--- src/rtl/sc_pkg.sv ---
// Shared types for the stochastic number generator: FSM state encoding and
// maximal-length LFSR tap masks for widths 4..16.
package sc_pkg;

  typedef enum logic [1:0] {
    IDLE = 2'd0,
    RUN  = 2'd1,
    DONE = 2'd2
  } sc_state_e;

  // Masks are for a right-shifting register: tap n maps to bit (w - n), so
  // bit 0 (the oldest bit) is always a tap.
  function automatic logic [15:0] sc_tap_mask(input int w);
    case (w)
      4:       sc_tap_mask = 16'h0003;  // x^4+x^3+1
      5:       sc_tap_mask = 16'h0005;  // x^5+x^3+1
      6:       sc_tap_mask = 16'h0003;  // x^6+x^5+1
      7:       sc_tap_mask = 16'h0003;  // x^7+x^6+1
      8:       sc_tap_mask = 16'h001D;  // x^8+x^6+x^5+x^4+1
      9:       sc_tap_mask = 16'h0011;  // x^9+x^5+1
      10:      sc_tap_mask = 16'h0009;  // x^10+x^7+1
      11:      sc_tap_mask = 16'h0005;  // x^11+x^9+1
      12:      sc_tap_mask = 16'h0941;  // x^12+x^6+x^4+x+1
      13:      sc_tap_mask = 16'h1601;  // x^13+x^4+x^3+x+1
      14:      sc_tap_mask = 16'h2A01;  // x^14+x^5+x^3+x+1
      15:      sc_tap_mask = 16'h0003;  // x^15+x^14+1
      16:      sc_tap_mask = 16'h100B;  // x^16+x^15+x^13+x^4+1
      default: sc_tap_mask = 16'h0000;
    endcase
  endfunction

endpackage

--- src/rtl/sc_lfsr.sv ---
// Right-shifting Fibonacci LFSR; with SC_SNG_ZERO_STATE_EN defined it becomes a
// de Bruijn counter that also visits the all-zero state (after 0..01).
module sc_lfsr
  import sc_pkg::*;
#(
  parameter int WIDTH = 8,
  parameter int SEED  = 1
) (
  input  logic             clk,
  input  logic             rst,
  input  logic             load,
  input  logic             en,
  output logic [WIDTH-1:0] state
);

  localparam logic [15:0]      TAPS16 = sc_tap_mask(WIDTH);
  localparam logic [WIDTH-1:0] TAPS   = TAPS16[WIDTH-1:0];
  localparam logic [WIDTH-1:0] SEED_V = WIDTH'(SEED);

  logic [WIDTH-1:0] r_state;
  logic             w_fb;

  always_comb begin
    w_fb = ^(r_state & TAPS);
`ifdef SC_SNG_ZERO_STATE_EN
    // Toggling feedback when all bits but the outgoing one are zero splices
    // state 0 between 0..01 and 10..0 without touching the rest of the cycle.
    if (r_state[WIDTH-1:1] == '0) w_fb = ~w_fb;
`endif
  end

  always_ff @(posedge clk) begin
    if (!rst) begin
      r_state <= SEED_V;
    end else if (load) begin
      r_state <= SEED_V;
    end else if (en) begin
      r_state <= {w_fb, r_state[WIDTH-1:1]};
    end
  end

  assign state = r_state;

endmodule

--- src/rtl/sc_sng.sv ---
// Stochastic number generator: turns X into a unary stream with P(1)=X/2^WIDTH.
// Define SC_SNG_ZERO_STATE_EN for the 2^WIDTH-long exact-count variant.
module sc_sng
  import sc_pkg::*;
#(
  parameter int WIDTH = 8,
  parameter int SEED  = 1
) (
  input  logic             clk,
  input  logic             rst,
  input  logic             start,
  input  logic [WIDTH-1:0] X,
  output logic             busy,
  output logic             sbit,
  output logic             svalid,
  output logic             done,
  output sc_state_e        dbg_state
);

  localparam int CW = WIDTH + 1;
`ifdef SC_SNG_ZERO_STATE_EN
  localparam logic [CW-1:0] LAST = CW'((1 << WIDTH) - 1);
`else
  localparam logic [CW-1:0] LAST = CW'((1 << WIDTH) - 2);
`endif

  if (WIDTH < 4 || WIDTH > 16) begin : g_width_chk
    $error("sc_sng: WIDTH must be in 4..16");
  end
  if (SEED <= 0 || SEED >= (1 << WIDTH)) begin : g_seed_chk
    $error("sc_sng: SEED must be nonzero and below 2^WIDTH");
  end

  // Handshake: start is a request accepted only on an IDLE edge (no queuing);
  // the stream then presents svalid=1 for L back-to-back cycles with sbit
  // valid alongside, followed by a single done cycle with svalid=0.
  sc_state_e        r_state;
  sc_state_e        w_next;
  logic [WIDTH-1:0] r_x;
  logic [CW-1:0]    r_cnt;
  logic [WIDTH-1:0] w_lfsr;
  logic             w_accept;
  logic             w_last;

  assign w_accept = (r_state == IDLE) && start;
  assign w_last   = (r_cnt == LAST);

  always_comb begin
    w_next = r_state;
    case (r_state)
      IDLE:    if (start) w_next = RUN;
      RUN:     if (w_last) w_next = DONE;
      DONE:    w_next = IDLE;
      default: w_next = IDLE;
    endcase
  end

  always_ff @(posedge clk) begin
    if (!rst) begin
      r_state <= IDLE;
      r_x     <= '0;
      r_cnt   <= '0;
    end else begin
      r_state <= w_next;
      if (w_accept) begin
        r_x   <= X;
        r_cnt <= '0;
      end else if (r_state == RUN) begin
        r_cnt <= r_cnt + 1'b1;
      end
    end
  end

  sc_lfsr #(
    .WIDTH (WIDTH),
    .SEED  (SEED)
  ) u_lfsr (
    .clk   (clk),
    .rst   (rst),
    .load  (w_accept),
    .en    (r_state == RUN),
    .state (w_lfsr)
  );

  // Outputs decode registered state only, so they are glitch-free and zero
  // the cycle after any reset edge.
  assign busy      = (r_state != IDLE);
  assign svalid    = (r_state == RUN);
  assign sbit      = (r_state == RUN) && (w_lfsr < r_x);
  assign done      = (r_state == DONE);
  assign dbg_state = r_state;

endmodule

--- config.mk ---
export PLATFORM = ihp-sg13g2
export DESIGN_NAME = sc_sng
export DESIGN_NICKNAME = d
export VERILOG_FILES = /design/src/rtl/sc_pkg.sv /design/src/rtl/sc_lfsr.sv /design/src/rtl/sc_sng.sv
export SDC_FILE = /design/constraint.sdc
export NUM_CORES = 1
export LEC_CHECK = 0
export BUFFER_PORTS_ARGS = -buffer_cell sg13g2_buf_2
export CAP_MARGIN = 15
export CORE_ASPECT_RATIO = 0.9
export CORE_UTILIZATION = 51
export DETAILED_ROUTE_END_ITERATION = 10
export GPL_TIMING_DRIVEN = 0
export PLACE_DENSITY = 0.82
export SYNTH_ARGS = -nofsm -noshare
export SYNTH_HDL_FRONTEND = slang
export SYNTH_HIERARCHICAL = 1
export SYNTH_SLANG_ARGS = --single-unit
--- constraint.sdc ---
create_clock -name clk -period 0.93 [get_ports clk]
set_input_delay 0.093 -clock clk [delete_from_list [all_inputs] [get_ports clk]]
set_output_delay 0.093 -clock clk [all_outputs]
set_load 0.005 [all_outputs]
# After elaboration in Yosys (flattened, before gate mapping)
# Cells that the tools add are included.
op_classes:
  n_reduce_logical: 7
  n_eq_ne: 5
  addsub: 1
  bitwise_logic: 1
  muxes: 3
  order_cmp: 1
ops:
  columns: ["op", "n"]
  rows:
  - ["$add A9 B1 Y9 const B", 1]
  - ["$eq A9 B8 Y1 const B", 1]
  - ["$lt A8 B8 Y1", 1]
  - ["$reduce_xor A8 Y1", 1]
  - ["$mux W2", 2]
  - ["$pmux W2 S2", 1]
  - ["$eq A2 B1 Y1 const B", 1]
  - ["$eq A2 B2 Y1 const B", 1]
  - ["$logic_and A1 B1 Y1", 2]
  - ["$logic_not A2 Y1", 1]
  - ["$ne A2 B1 Y1 const B", 1]
  - ["$ne A2 B2 Y1 const B", 1]
  - ["$reduce_and A2 Y1", 1]
  - ["$reduce_bool A2 Y1", 1]
  - ["$reduce_or A2 Y1", 1]
  - ["$not A1 Y1", 1]
word_totals:
  inputBits: 11
  register_bits: 27

# Logic depth before layout (Yosys ltp)
# Gate-level depths: netlist of run 1.
depth:
  word_depth: 3
  depth_mapped: 7
  depth_no_buf: 6

# Modules after synthesis
# Netlist of run 1, hierarchy kept.
modules_own_cells:
  columns: ["module", "area_per_inst_um2", "instances", "cells_per_inst"]
  rows:
  - ["sc_sng", 1816.2, 1, 105]
  - ["sc_lfsr", 684.0, 1, 37]

# Worst setup path after synthesis of run 1
# No wires, ideal clock.
synth_timing:
  path_kind: "register to register"
  start: "reg r_state[0] (netlist: dbg_state[0])"
  end: "reg u_lfsr.r_state[7] (netlist: u_lfsr/state[7])"
  n_path_buf: 1
  path_slack_ns: -0.034
  path_stages_with_launch: 8
  arrival_time_ns: 0.843
  path_cell_list: "dfrbpq_1 or2_1 or2_1 buf_4 inv_1 nand2b_2 or2_1 a21oi_2"
synth_between:
  elab_chain_len: 3
synth_lines:
  columns: ["item", "line_no", "text"]
  rows:
  - ["from (decl)", "sc_sng.sv:37", "sc_state_e r_state;"]
  - ["from (signal assigned)", "sc_sng.sv:64", "r_state <= w_next;"]
  - ["$logic_not A2 Y1", "sc_sng.sv:45", "assign w_accept = (r_state == IDLE) && start;"]
  - ["$logic_and A1 B1 Y1", "sc_sng.sv:45", null]
  - ["via w_accept", "sc_sng.sv:42", "logic w_accept;"]
  - ["$reduce_or A2 Y1 (no line)", null, null]
  - ["to (signal assigned)", "sc_lfsr.sv:38", "r_state <= {w_fb, r_state[WIDTH-1:1]};"]
  - ["to (decl)", "sc_lfsr.sv:20", "logic [WIDTH-1:0] r_state;"]
# The timed path passes the listed nets, and every way through them passes these cells.
# A chain may end at the register's enable or synchronous reset.

# Final worst setup path of run 1
layout_timing:
  start: "reg r_x[3]"
  end: "out sbit"
layout_between:
  elab_chain_len: 2
layout_lines:
  columns: ["item", "line_no", "text"]
  rows:
  - ["from (decl)", "sc_sng.sv:39", "logic [WIDTH-1:0] r_x;"]
  - ["from (signal assigned)", "sc_sng.sv:61", "r_x <= '0;"]
  - ["from (signal assigned)", "sc_sng.sv:66", "r_x <= X;"]
  - ["$lt A8 B8 Y1", "sc_sng.sv:89", "assign sbit = (r_state == RUN) && (w_lfsr < r_x);"]
  - ["$logic_and A1 B1 Y1", "sc_sng.sv:89", null]
  - ["to (decl)", "sc_sng.sv:14", "output logic sbit,"]
# Every way passes these cells.

==> metrics.yaml, run 1 <==
sta:
  holdWs_ns: 0.154
  report.final.slew_viol_count: 0
  fin_setup_tns_ns: -2.30
  drv_fanout: 0
  worst_slew_pin_slew_ns: 0.238
  grt_setup_unrepaired: "true"
  fin_worst_skew_ns: 0.00432
  setup_viol_count_final: 27
  worst_slew_margin_rel: 0.905
  fmax_mhz: 767
  finalCriticalPeriod_ns: 1.30
  period_share: 1.40
  finalHoldViolCount: 0
  setup_slack_ns: -0.374
power_and_ir_drop:
  power_mw: 2.43
  peakVddDrop_mv: 13.7
  power_leakage_nw: 106
  power_density_nw_per_um2: 690
clock_network:
  cts_buffer_depth: 2
  cts_made_buffers: 5
  cts_max_level: 2
  clk_pin_slew_ns: 0.05
  numClockSinks: 27
  clk_latency_ns: 0.20
  ctsRootBufferMaster: "buf_4"
  cts_tree: "done"
floorplan:
  coreArea_sq_um: 4720
  io_pins: 17
  initial_core_util: 0.530
  fp.dieH_um: 101
  die-area_sq_um: 11000
  tap_cells: 0
  die_w_um: 109
  rows: 17
cells_and_area:
  fin_util: 0.748
  layout.nets: 231
  area_growth_pct: 41.1
  fillers: 178
  drive_gt1_frac: 0.344
  stdcell_count: 221
  final_cell_area_sq_um: 3530
  diodes: 0
placement:
  port_buffers: 16
  hpwl_um: 3080
  dp_slack_ns: -0.350
  dp_cells: 188
  place_area_sq_um: 2880
  place_congestion: 0.482
critical_path:
  crit_path_max_fanout: 3
  criticalPathCategory: "register to output port"
  r2r_start: "dbg_state[1]$_SDFFE_PN0P_"
  r2r-end: "u_lfsr/state[7]$_SDFFE_PP0P_"
  r2r_cells: 8
  cp.required_ns: 0.84
  crit_path_start_kind: "register"
  rrSetupSlack_ns: -0.12
  critPathCaptureType: "output port"
  worstPathArrival_ns: 1.21
drt:
  ant_nets: 0
  drtIter0Drc: 90
  maxUsedRoutingLayer: "Metal4"
  vias: 1193
  vias_per_cell: 5.40
  drt-pass1-iter-count: 4
  drc: 0
  wl_metal2_um: 2880
  routedWlPerCell_um: 23.3
  route.metal4.wl_um: 279
  wl_um: 5150
  wl_metal3_um: 1990
global_routing:
  grt_pass1_wl_um: 8040
  globalRouteOverflowTotal: 0
  grt_start_max_net_pins: 9
  grt_pass1_vias: 1186
  antenna_found_initial: 0
  grt.total_usage: 0.0665
yosys:
  post-synth-top-count-cell: "dfrbpq_1"
  ys_seq_elements: 27
  synth-xor-area-share: 0.0697
  muxShareOfSynthArea: 0.0653
  postSynthCellCount: 142
  synth.largest_area_cell: "dfrbpq_1"
  synth_top_area_frac: 0.529
  yosysSeqAreaShare: 0.529
  synth_area_per_cell_sq_um: 17.6
  synth_area_sq_um: 2500
  synth_comb_area_leader: "simple AND/OR/NAND/NOR gates"
  synth-compound-area-share: 0.0711
  synth_area_leaders: "dfrbpq_1 (53%), mux2_1 (6.5%), xor2_1 (4.6%)"
  synthTopCellsByCount: "dfrbpq_1 (27), nand2b_1 (12), nor2_1 (11)"
  synth_simple_gate_area_frac: 0.227
  yosysWarnings: 4
  ys.flop_type: "dfrbpq_1"
  yosys.cell_types.count: 29
worst_hold_path:
  hp-class: "primary input to register"
  worstHoldStart: "X[0]"
  hold_end: "r_x[0]$_SDFFE_PN0P_"
  hold_depth: 3
run_status:
  status: "finished, violations left"
  violations: "setup timing"
job:
  max_cap_viol_count: 0
## placed cells by master, fill, tap and decap left out, drive strengths merged
| master | Yosys | layout |
|---|---|---|
| buf | 3 | 56 |
| nor4 | 1 | 1 |
| or2 | 4 | 4 |
| mux2 | 9 | 9 |
| nand2 | 10 | 10 |
| nand2b | 13 | 13 |
| and2 | 9 | 9 |
| nand4 | 1 | 1 |
| xnor2 | 4 | 4 |
| o21ai | 4 | 4 |
| nand3 | 4 | 4 |
| a21oi | 9 | 9 |
| nor2 | 13 | 13 |
| tiehi | 2 | 27 |
| nor2b | 6 | 6 |
| dfrbpq | 27 | 27 |
| a221oi | 3 | 3 |
| a22oi | 1 | 1 |
| xor2 | 8 | 8 |
| nand3b | 1 | 1 |
| and3 | 1 | 1 |
| nor3 | 1 | 1 |
| inv | 8 | 9 |
## sequential cells by signal, summed over array words and instances, names as in the netlist
name / cells
r_x: 8
u_lfsr/state: 8
r_cnt: 9
dbg_state: 2
## cell families (layout without fill, tap and decap cells)
logic type      Yosys count  count (layout)
mux                       9               9
buf+inv                  11              65
simple gates             64              64
other cells               2              27
xor+xnor                 12              12
compound gates           17              17
flops                    27              27
## layer usage
metal | global-route usage | vias to the layer above
Metal4 | 0 | 0
Metal3 | 0.0894 | 51
Metal1 | - | 618
Metal2 | 0.191 | 524
Metal5 | 0 | -
## timing repair
| action | CTS | global route |
|---|---|---|
| pin swaps | 9 | 12 |
| endpoints found under the setup margin | 25 | 28 |
| hold buffers | 0 | 0 |
| hold endpoints to repair | 0 | 0 |
| resized for setup | 36 | 26 |
| setup buffers | 21 | 4 |
## worst max path at each step
stage,to,start,slack [ns]
global route,sbit,r_x[3]$_SDFFE_PN0P_,-0.44
detailed placement,u_lfsr/state[7]$_SDFFE_PP0P_,dbg_state[0]$_SDFFE_PN0P_,-0.35
finish,sbit,r_x[3]$_SDFFE_PN0P_,-0.37
global placement,sbit,u_lfsr/state[4]$_SDFFE_PP0P_,-0.1
floorplan,u_lfsr/state[7]$_SDFFE_PP0P_,dbg_state[0]$_SDFFE_PN0P_,0.005
CTS,sbit,r_x[4]$_SDFFE_PN0P_,-0.32
## critical path, stage by stage (launching register included)
cell and delay [ns]:
dfrbpq_2 0.21, nor2b_2 0.11, a221oi_1 0.08, a22oi_1 0.17, a221oi_1 0.12, a221oi_1 0.19, buf_2 0.13
## cell type report
cell class	count	area [sq um]	share of cell area
flip-flops and latches	27	1340	0.380
inverters	8	50.8	0.0144
tie cells	27	196	0.0555
clock inverters	1	5.44	0.00154
clock buffers	7	87.1	0.0247
plain buffers	3	45.4	0.0129
repair buffers	46	631	0.179
multi-input cells	102	1170	0.332
## power by group
part | total [mW] | internal, mW | switching, mW
Sequential | 1.62 | 1.61 | 0.0184
Combinational | 0.327 | 0.199 | 0.128
Clock | 0.484 | 0.227 | 0.257
Note: power is estimated with default switching activity, not from simulation.
==> run 2: changes to the inputs <==
--- a/config.mk
+++ b/config.mk
@@ -9,4 +9,4 @@
 export CAP_MARGIN = 15
-export CORE_ASPECT_RATIO = 0.9
 export CORE_UTILIZATION = 51
+export CTS_BUF_LIST = sg13g2_buf_16
 export DETAILED_ROUTE_END_ITERATION = 10
==> constraint.sdc (replaced) <==
create_clock -name clk -period 0.93 [get_ports clk]
set_input_delay 0.0465 -clock clk [delete_from_list [all_inputs] [get_ports clk]]
set_output_delay 0.0465 -clock clk [all_outputs]
set_load 0.005 [all_outputs]
==> run 2 against run 1 <==
  * The run still ends with setup timing unresolved
  * Sequential share of layout area decreased by 0.88 points
  * Total power grew 26%
  * Highest routed layer unchanged
  * Combinational power is 9.5% lower
  * Largest power group unchanged
  * Largest cell class unchanged
  * First-iteration DRC count rose by 2.2%
  * Utilization grew 1.6 points
  * Critical endpoint unchanged
  * Setup slack better by 0.16 ns
==> metrics.yaml, run 2 (synthesis gave the netlist of run 1 again) <==
critical_path:
  critPathMostFrequentCell: "a221oi_1"
  crit_path_cell_trace: "nand2b_2 > a221oi_1 > a22oi_1 > a221oi_1 > a221oi_1 > buf_2"
  cp.required_ns: 0.88  # +0.04 ns
  crit_path_max_fanout: 3  # unchanged
  crit_path_start_kind: "register"
  critPathMaxStageDelay_ns: 0.18  # -0.03 ns
  criticalPathCategory: "register to output port"
  slowest_stage: "dfrbpq_2"
  critPathCaptureType: "output port"
  worstPathArrival_ns: 1.10  # -0.11 ns
sta:
  grt_setup_unrepaired: "true"
  setup_viol_count_final: 19  # -30%
  worst_slew_pin_slew_ns: 0.155  # -0.0833 ns
  drv_fanout: 0  # unchanged
  period_share: 1.23  # -0.170
  holdWs_ns: 0.148  # -0.00595 ns
  worst_slew_margin_rel: 0.938  # +0.0332
  fin_setup_tns_ns: -0.924  # +1.38 ns
  report.final.slew_viol_count: 0  # unchanged
  setup_slack_ns: -0.216  # +0.158 ns
  fin_worst_skew_ns: 0.00266  # -0.00166 ns
  finalHoldViolCount: 0  # unchanged
  finalCriticalPeriod_ns: 1.15  # -0.158 ns
  fmax_mhz: 872  # +14%
job:
  max_cap_viol_count: 0  # unchanged
clock_network:
  ctsRootBufferMaster: "buf_16"
  clk_latency_ns: 0.14  # -0.06 ns
  postCtsHoldBufs: 0  # unchanged
  cts_max_level: 2  # unchanged
  cts_made_buffers: 5  # unchanged
  cts_buffer_depth: 2  # unchanged
  numClockSinks: 27  # unchanged
  cts_tree: "done"
  clk_pin_slew_ns: 0.02  # -0.03 ns
floorplan:
  tap_cells: 0  # unchanged
  die_w_um: 105  # -3.5%
  fp.dieH_um: 105  # +3.5%
  rows: 18  # +1
  coreArea_sq_um: 4740  # +0.35%
  io_pins: 17  # unchanged
  die-area_sq_um: 11000  # about the same
  initial_core_util: 0.528  # -0.00183
drt:
  ant_nets: 0  # unchanged
  drtIter0Drc: 92  # +2.2%
  drc: 0  # unchanged
  wl_um: 5040  # -2.1%
  routedWlPerCell_um: 22.2  # -4.6%
  drt-pass1-iter-count: 4  # unchanged
  vias_per_cell: 5.43  # +0.62%
  vias: 1233  # +3.4%
placement:
  hpwl_um: 3130  # +1.9%
  place_congestion: 0.466  # -3.3%
  dp_cells: 188  # unchanged
  port_buffers: 16  # unchanged
cells_and_area:
  largest_reg_flops: 9  # unchanged
  stdcell_count: 227  # +2.7%
  drive_gt1_frac: 0.326  # -0.0179
  regMostFlops: "r_cnt"
  diodes: 0  # unchanged
  mostFrequentLayoutCells: "tiehi (27), buf_1 (23), buf_2 (21)"
  final_common_cell: "tiehi"
  fillers: 193  # +8.4%
  area_growth_pct: 44.7
  layout.nets: 237  # +2.6%
worst_hold_path:
  hp-class: "primary input to register"
run_status:
  violations: "setup timing"
  status: "finished, violations left"
global_routing:
  globalRouteOverflowTotal: 0  # unchanged
  top_usage_layer: "Metal2"
  grt_pass1_vias: 1179  # -0.59%
  use_metal2: 0.196  # +0.00488
  use_metal3: 0.0752  # -0.0142
  grt_pass1_wl_um: 7540  # -6.3%
  grt.total_usage: 0.0641  # -0.00246
  grt_use_metal4: 0.00179  # +0.00179
  grt_start_max_net_pins: 9  # unchanged
  antenna_found_initial: 0  # unchanged
power_and_ir_drop:
  peakVddDrop_mv: 10.7  # -22%
  power_density_nw_per_um2: 851  # +23%
  power_leakage_nw: 99.6  # -6.2%
==> run 2: changes by cell type in the layout (fill, tap and decap cells not counted), moves of 2 or more <==
| cell | previous run | this run |
|---|---|---|
| buf_4 | 6 | 0 |
| inv_1 | 7 | 9 |
| buf_16 | 3 | 5 |
| buf_1 | 17 | 23 |
==> run 2: layout make-up <==
type                    instances  area (sq um)  share of cell area
clock buffers                   5           227              0.0627
inverters                       8          50.8              0.0140
repair buffers                 53           586               0.162
multi-input cells             102          1170               0.323
flip-flops and latches         27          1340               0.371
tie cells                      27           196              0.0542
plain buffers                   2          30.8             0.00853
clock inverters                 3          16.3             0.00451
==> run 2: path summary, 6_finish.rpt <==
check / start / to / slack (ns) / cells after the start
worst max-delay path: r_x[4]$_SDFFE_PN0P_ / sbit / -0.22 / 6
worst min-delay path: rst / u_lfsr/state[5]$_SDFFE_PP0P_ / 0.15 / 3
worst max register to register: dbg_state[0]$_SDFFE_PN0P_ / u_lfsr/state[7]$_SDFFE_PP0P_ / -0.09 / 7
worst min register to register: u_lfsr/state[3]$_SDFFE_PP0P_ / u_lfsr/state[2]$_SDFFE_PP0P_ / 0.34 / 2
==> run 2: critical path, delay by kind of cell, from the launching register on <==
family,cells,cell delay [ns]
AND/OR/NAND/NOR,1,0.12
buffers and inverters,1,0.10
AO/OA/AOI/OAI,4,0.57
flip-flops,1,0.18
==> run 2: metal layers <==
layer | vias to the layer above | wire length (um)
Metal5 | - | 0
Metal4 | 0 | 229
Metal1 | 635 | -
Metal2 | 556 | 3090
Metal3 | 42 | 1720
==> run 2: what timing repair did <==
action,4_1_cts,5_1_grt
setup endpoints to repair,24,24
pin swaps,8,18
resized for setup,32,26
setup buffers,17,15
==> run 2: stage by stage <==
stage               power (mW)  setup slack, ns  cell area, sq um  utilization
CTS                       3.01           -0.203              3360        0.710
floorplan                 1.77          0.00491              2690            -
detailed placement        1.83           -0.350              2880        0.607
global route              3.15           -0.296              3620        0.764
finish                    3.08           -0.216              3620        0.764
global placement          1.82          -0.0901              2840        0.600
==> run 2: power breakdown <==
| group | switching (mW) | internal (mW) |
|---|---|---|
| registers | 0.0196 | 1.62 |
| clock network | 0.351 | 0.793 |
| logic | 0.120 | 0.176 |
==> run 3: changes to the inputs <==
CORE_UTILIZATION = 55   (was 51)
PLACE_DENSITY = 0.84   (was 0.82)
clock period = 1.2 ns   (was 0.93 ns; I/O delays follow)
==> run 3 against run 2 <==
  * The run still ends with setup timing unresolved
  * Flip-flop and latch count did not move
  * Worst hold slack lost 0.036 ns
  * Critical path type unchanged
  * Critical path depth unchanged
  * Setup slack better by 0.20 ns
  * Critical endpoint unchanged
  * Sequential power is 23% lower
  * Routed wire length shrank 17%
  * Design area fell by 12%
  * Utilization decreased by 2.5 points
  * Sequential share of layout area is 4.8 points higher
  * Largest cell class unchanged
  * Clock skew fell by 0.0021 ns
  * Non-clock buffer count shrank 27
  * Combinational power decreased by 47%
==> metrics.yaml, run 3 (synthesis gave the netlist of run 1 again) <==
placement:
  hpwl_um: 3170  # +1.1%
  dp_cells: 188  # unchanged
  port_buffers: 16  # unchanged
  place_congestion: 0.458  # -1.7%
run_status:
  status: "finished, violations left"
  violations: "setup timing"
power_and_ir_drop:
  power_mw: 2.28  # -26%
  peakVddDrop_mv: 3.41  # -68%
  power_leakage_nw: 89.4  # -10%
  power_density_nw_per_um2: 721  # -15%
cells_and_area:
  final_common_cell: "tiehi"
  stdcell_count: 198  # -13%
  mostFrequentLayoutCells: "tiehi (27), dfrbpq_1 (23), buf_2 (18)"
  regMostFlops: "r_cnt"
  area_growth_pct: 26.8
  fin_util: 0.739  # -0.0247
  diodes: 0  # unchanged
  largest_reg_flops: 9  # unchanged
  drive_gt1_frac: 0.197  # -0.129
  layout.nets: 210  # -11%
drt:
  vias: 1080  # -12%
  drc: 0  # unchanged
  wl_metal2_um: 2430  # -21%
  drt-pass1-iter-count: 4  # unchanged
  wl_metal3_um: 1480  # -14%
  wl_um: 4190  # -17%
  ant_nets: 0  # unchanged
  drtIter0Drc: 130  # +41%
  maxUsedRoutingLayer: "Metal4"
  routedWlPerCell_um: 21.2  # -4.7%
  route.metal4.wl_um: 281  # +23%
  vias_per_cell: 5.45  # +0.42%
sta:
  period_share: 1.01
  grt_setup_unrepaired: "true"
  drv_fanout: 0  # unchanged
  holdWs_ns: 0.112  # -0.0361 ns
  fmax_mhz: 821
  finalCriticalPeriod_ns: 1.22
  finalHoldViolCount: 0  # unchanged
  worst_slew_margin_rel: 0.905  # -0.0334
  fin_worst_skew_ns: 0.000530  # -0.00213 ns
  report.final.slew_viol_count: 0  # unchanged
  worst_slew_pin_slew_ns: 0.239  # +0.0839 ns
  fin_setup_tns_ns: -0.0174  # +0.906 ns
  setup_slack_ns: -0.0174  # +0.199 ns
  setup_viol_count_final: 1  # -18
floorplan:
  initial_core_util: 0.583  # +0.0552
  io_pins: 17  # unchanged
  coreArea_sq_um: 4290  # -9.5%
  tap_cells: 0  # unchanged
  fp.dieH_um: 102  # -2.5%
  rows: 17  # -1
  die-area_sq_um: 10500  # -4.9%
  die_w_um: 102  # -2.5%
clock_network:
  cts_buffer_depth: 2  # unchanged
  numClockSinks: 27  # unchanged
  clk_latency_ns: 0.13  # about the same
  clk_pin_slew_ns: 0.02  # about the same
  cts_made_buffers: 5  # unchanged
  ctsRootBufferMaster: "buf_16"
  cts_max_level: 2  # unchanged
  cts_tree: "done"
critical_path:
  criticalPathCategory: "register to output port"
  r2r_start: "dbg_state[0]$_SDFFE_PN0P_"
  slowest_stage: "dfrbpq_2"
  crit_path_start_kind: "register"
  crit_path_max_fanout: 3  # unchanged
  crit_path_cell_trace: "nand2b_2 > a221oi_1 > a22oi_1 > a221oi_1 > a221oi_1 > buf_2"
  critPathLaunch: "r_x[4]$_SDFFE_PN0P_"
  critPathMostFrequentCell: "a221oi_1"
  critPathMaxStageDelay_ns: 0.19  # about the same
  worstPathArrival_ns: 1.16  # +0.06 ns
  cp_top_family: "compound AO/OA/AOI/OAI gates"
  cp.buffers_inverters: 1  # unchanged
  cp.required_ns: 1.14  # +0.26 ns
  critPathCaptureType: "output port"
global_routing:
  grt_start_max_net_pins: 9  # unchanged
  antenna_found_initial: 0  # unchanged
  grt_pass1_wl_um: 6930  # -8.0%
  grt.total_usage: 0.0619  # -0.00216
  grt_pass1_vias: 1105  # -6.3%
  globalRouteOverflowTotal: 0  # unchanged
worst_hold_path:
  hp-class: "primary input to register"
  worstHoldStart: "rst"
job:
  max_cap_viol_count: 0  # unchanged
## run 3: cell types whose count changed in the layout (fill, tap and decap cells not counted), moves of 5 or more
cell	change
nor2_1	+5
nor2_2	-5
a21oi_2	-6
a21oi_1	+6
dfrbpq_2	-7
dfrbpq_1	+7
buf_1	-17
buf_8	-10
## run 3: per-stage QoR
step                      setup slack [ns]  cell area [sq um]
final                              -0.0174               3170
after global routing                -0.110               3170
after CTS                          0.00115               3120
after detailed placement           -0.0910               2860
after global placement               0.136               2830
after floorplan                      0.236               2680
## run 3: path summary, 6_finish.rpt
| kind | endpoint | slack, ns | cells past startpoint |
|---|---|---|---|
| worst max-delay path | sbit | -0.02 | 6 |
| worst min-delay path | r_cnt[4]$_SDFFE_PP0P_ | 0.11 | 3 |
| worst max register to register | u_lfsr/state[7]$_SDFFE_PP0P_ | 0.09 | 8 |
| worst min register to register | u_lfsr/state[6]$_SDFFE_PP0P_ | 0.33 | 2 |
## run 3: per-layer routing
layer,track usage,up-vias
Metal4,0.00979,0
Metal5,0,-
Metal2,0.175,461
Metal3,0.0781,46
Metal1,-,573
## run 3: final cells by class
class | instances | area (sq um)
flip-flops and latches | 27 | 1330
fillers | 197 | 1120
multi-input cells | 102 | 1090
repair buffers | 25 | 238
clock buffers | 5 | 227
tie cells | 27 | 196
inverters | 8 | 43.5
plain buffers | 3 | 36.3
clock inverters | 1 | 5.44
## run 3: report_power, final
part           internal, mW  total (mW)  switching, mW
Sequential             1.25        1.27         0.0151
Combinational        0.0862       0.157         0.0703
Clock                 0.609       0.862          0.253
## run 3: worst register-to-register path, stage delays in order, from the launching register on
cell and delay, ns:
dfrbpq_2 0.21, or2_1 0.11, or2_1 0.10, buf_4 0.11, buf_8 0.09, inv_1 0.03, nand2b_2 0.16, or2_1 0.15
a21oi_2 0.05
## run 3: timing repair
item	in CTS	in global routing
endpoints found under the setup margin	16	10
pin swaps	2	4
hold endpoints to repair	0	0
gates resized for setup	4	9
hold buffers	0	0
setup buffers	2	2
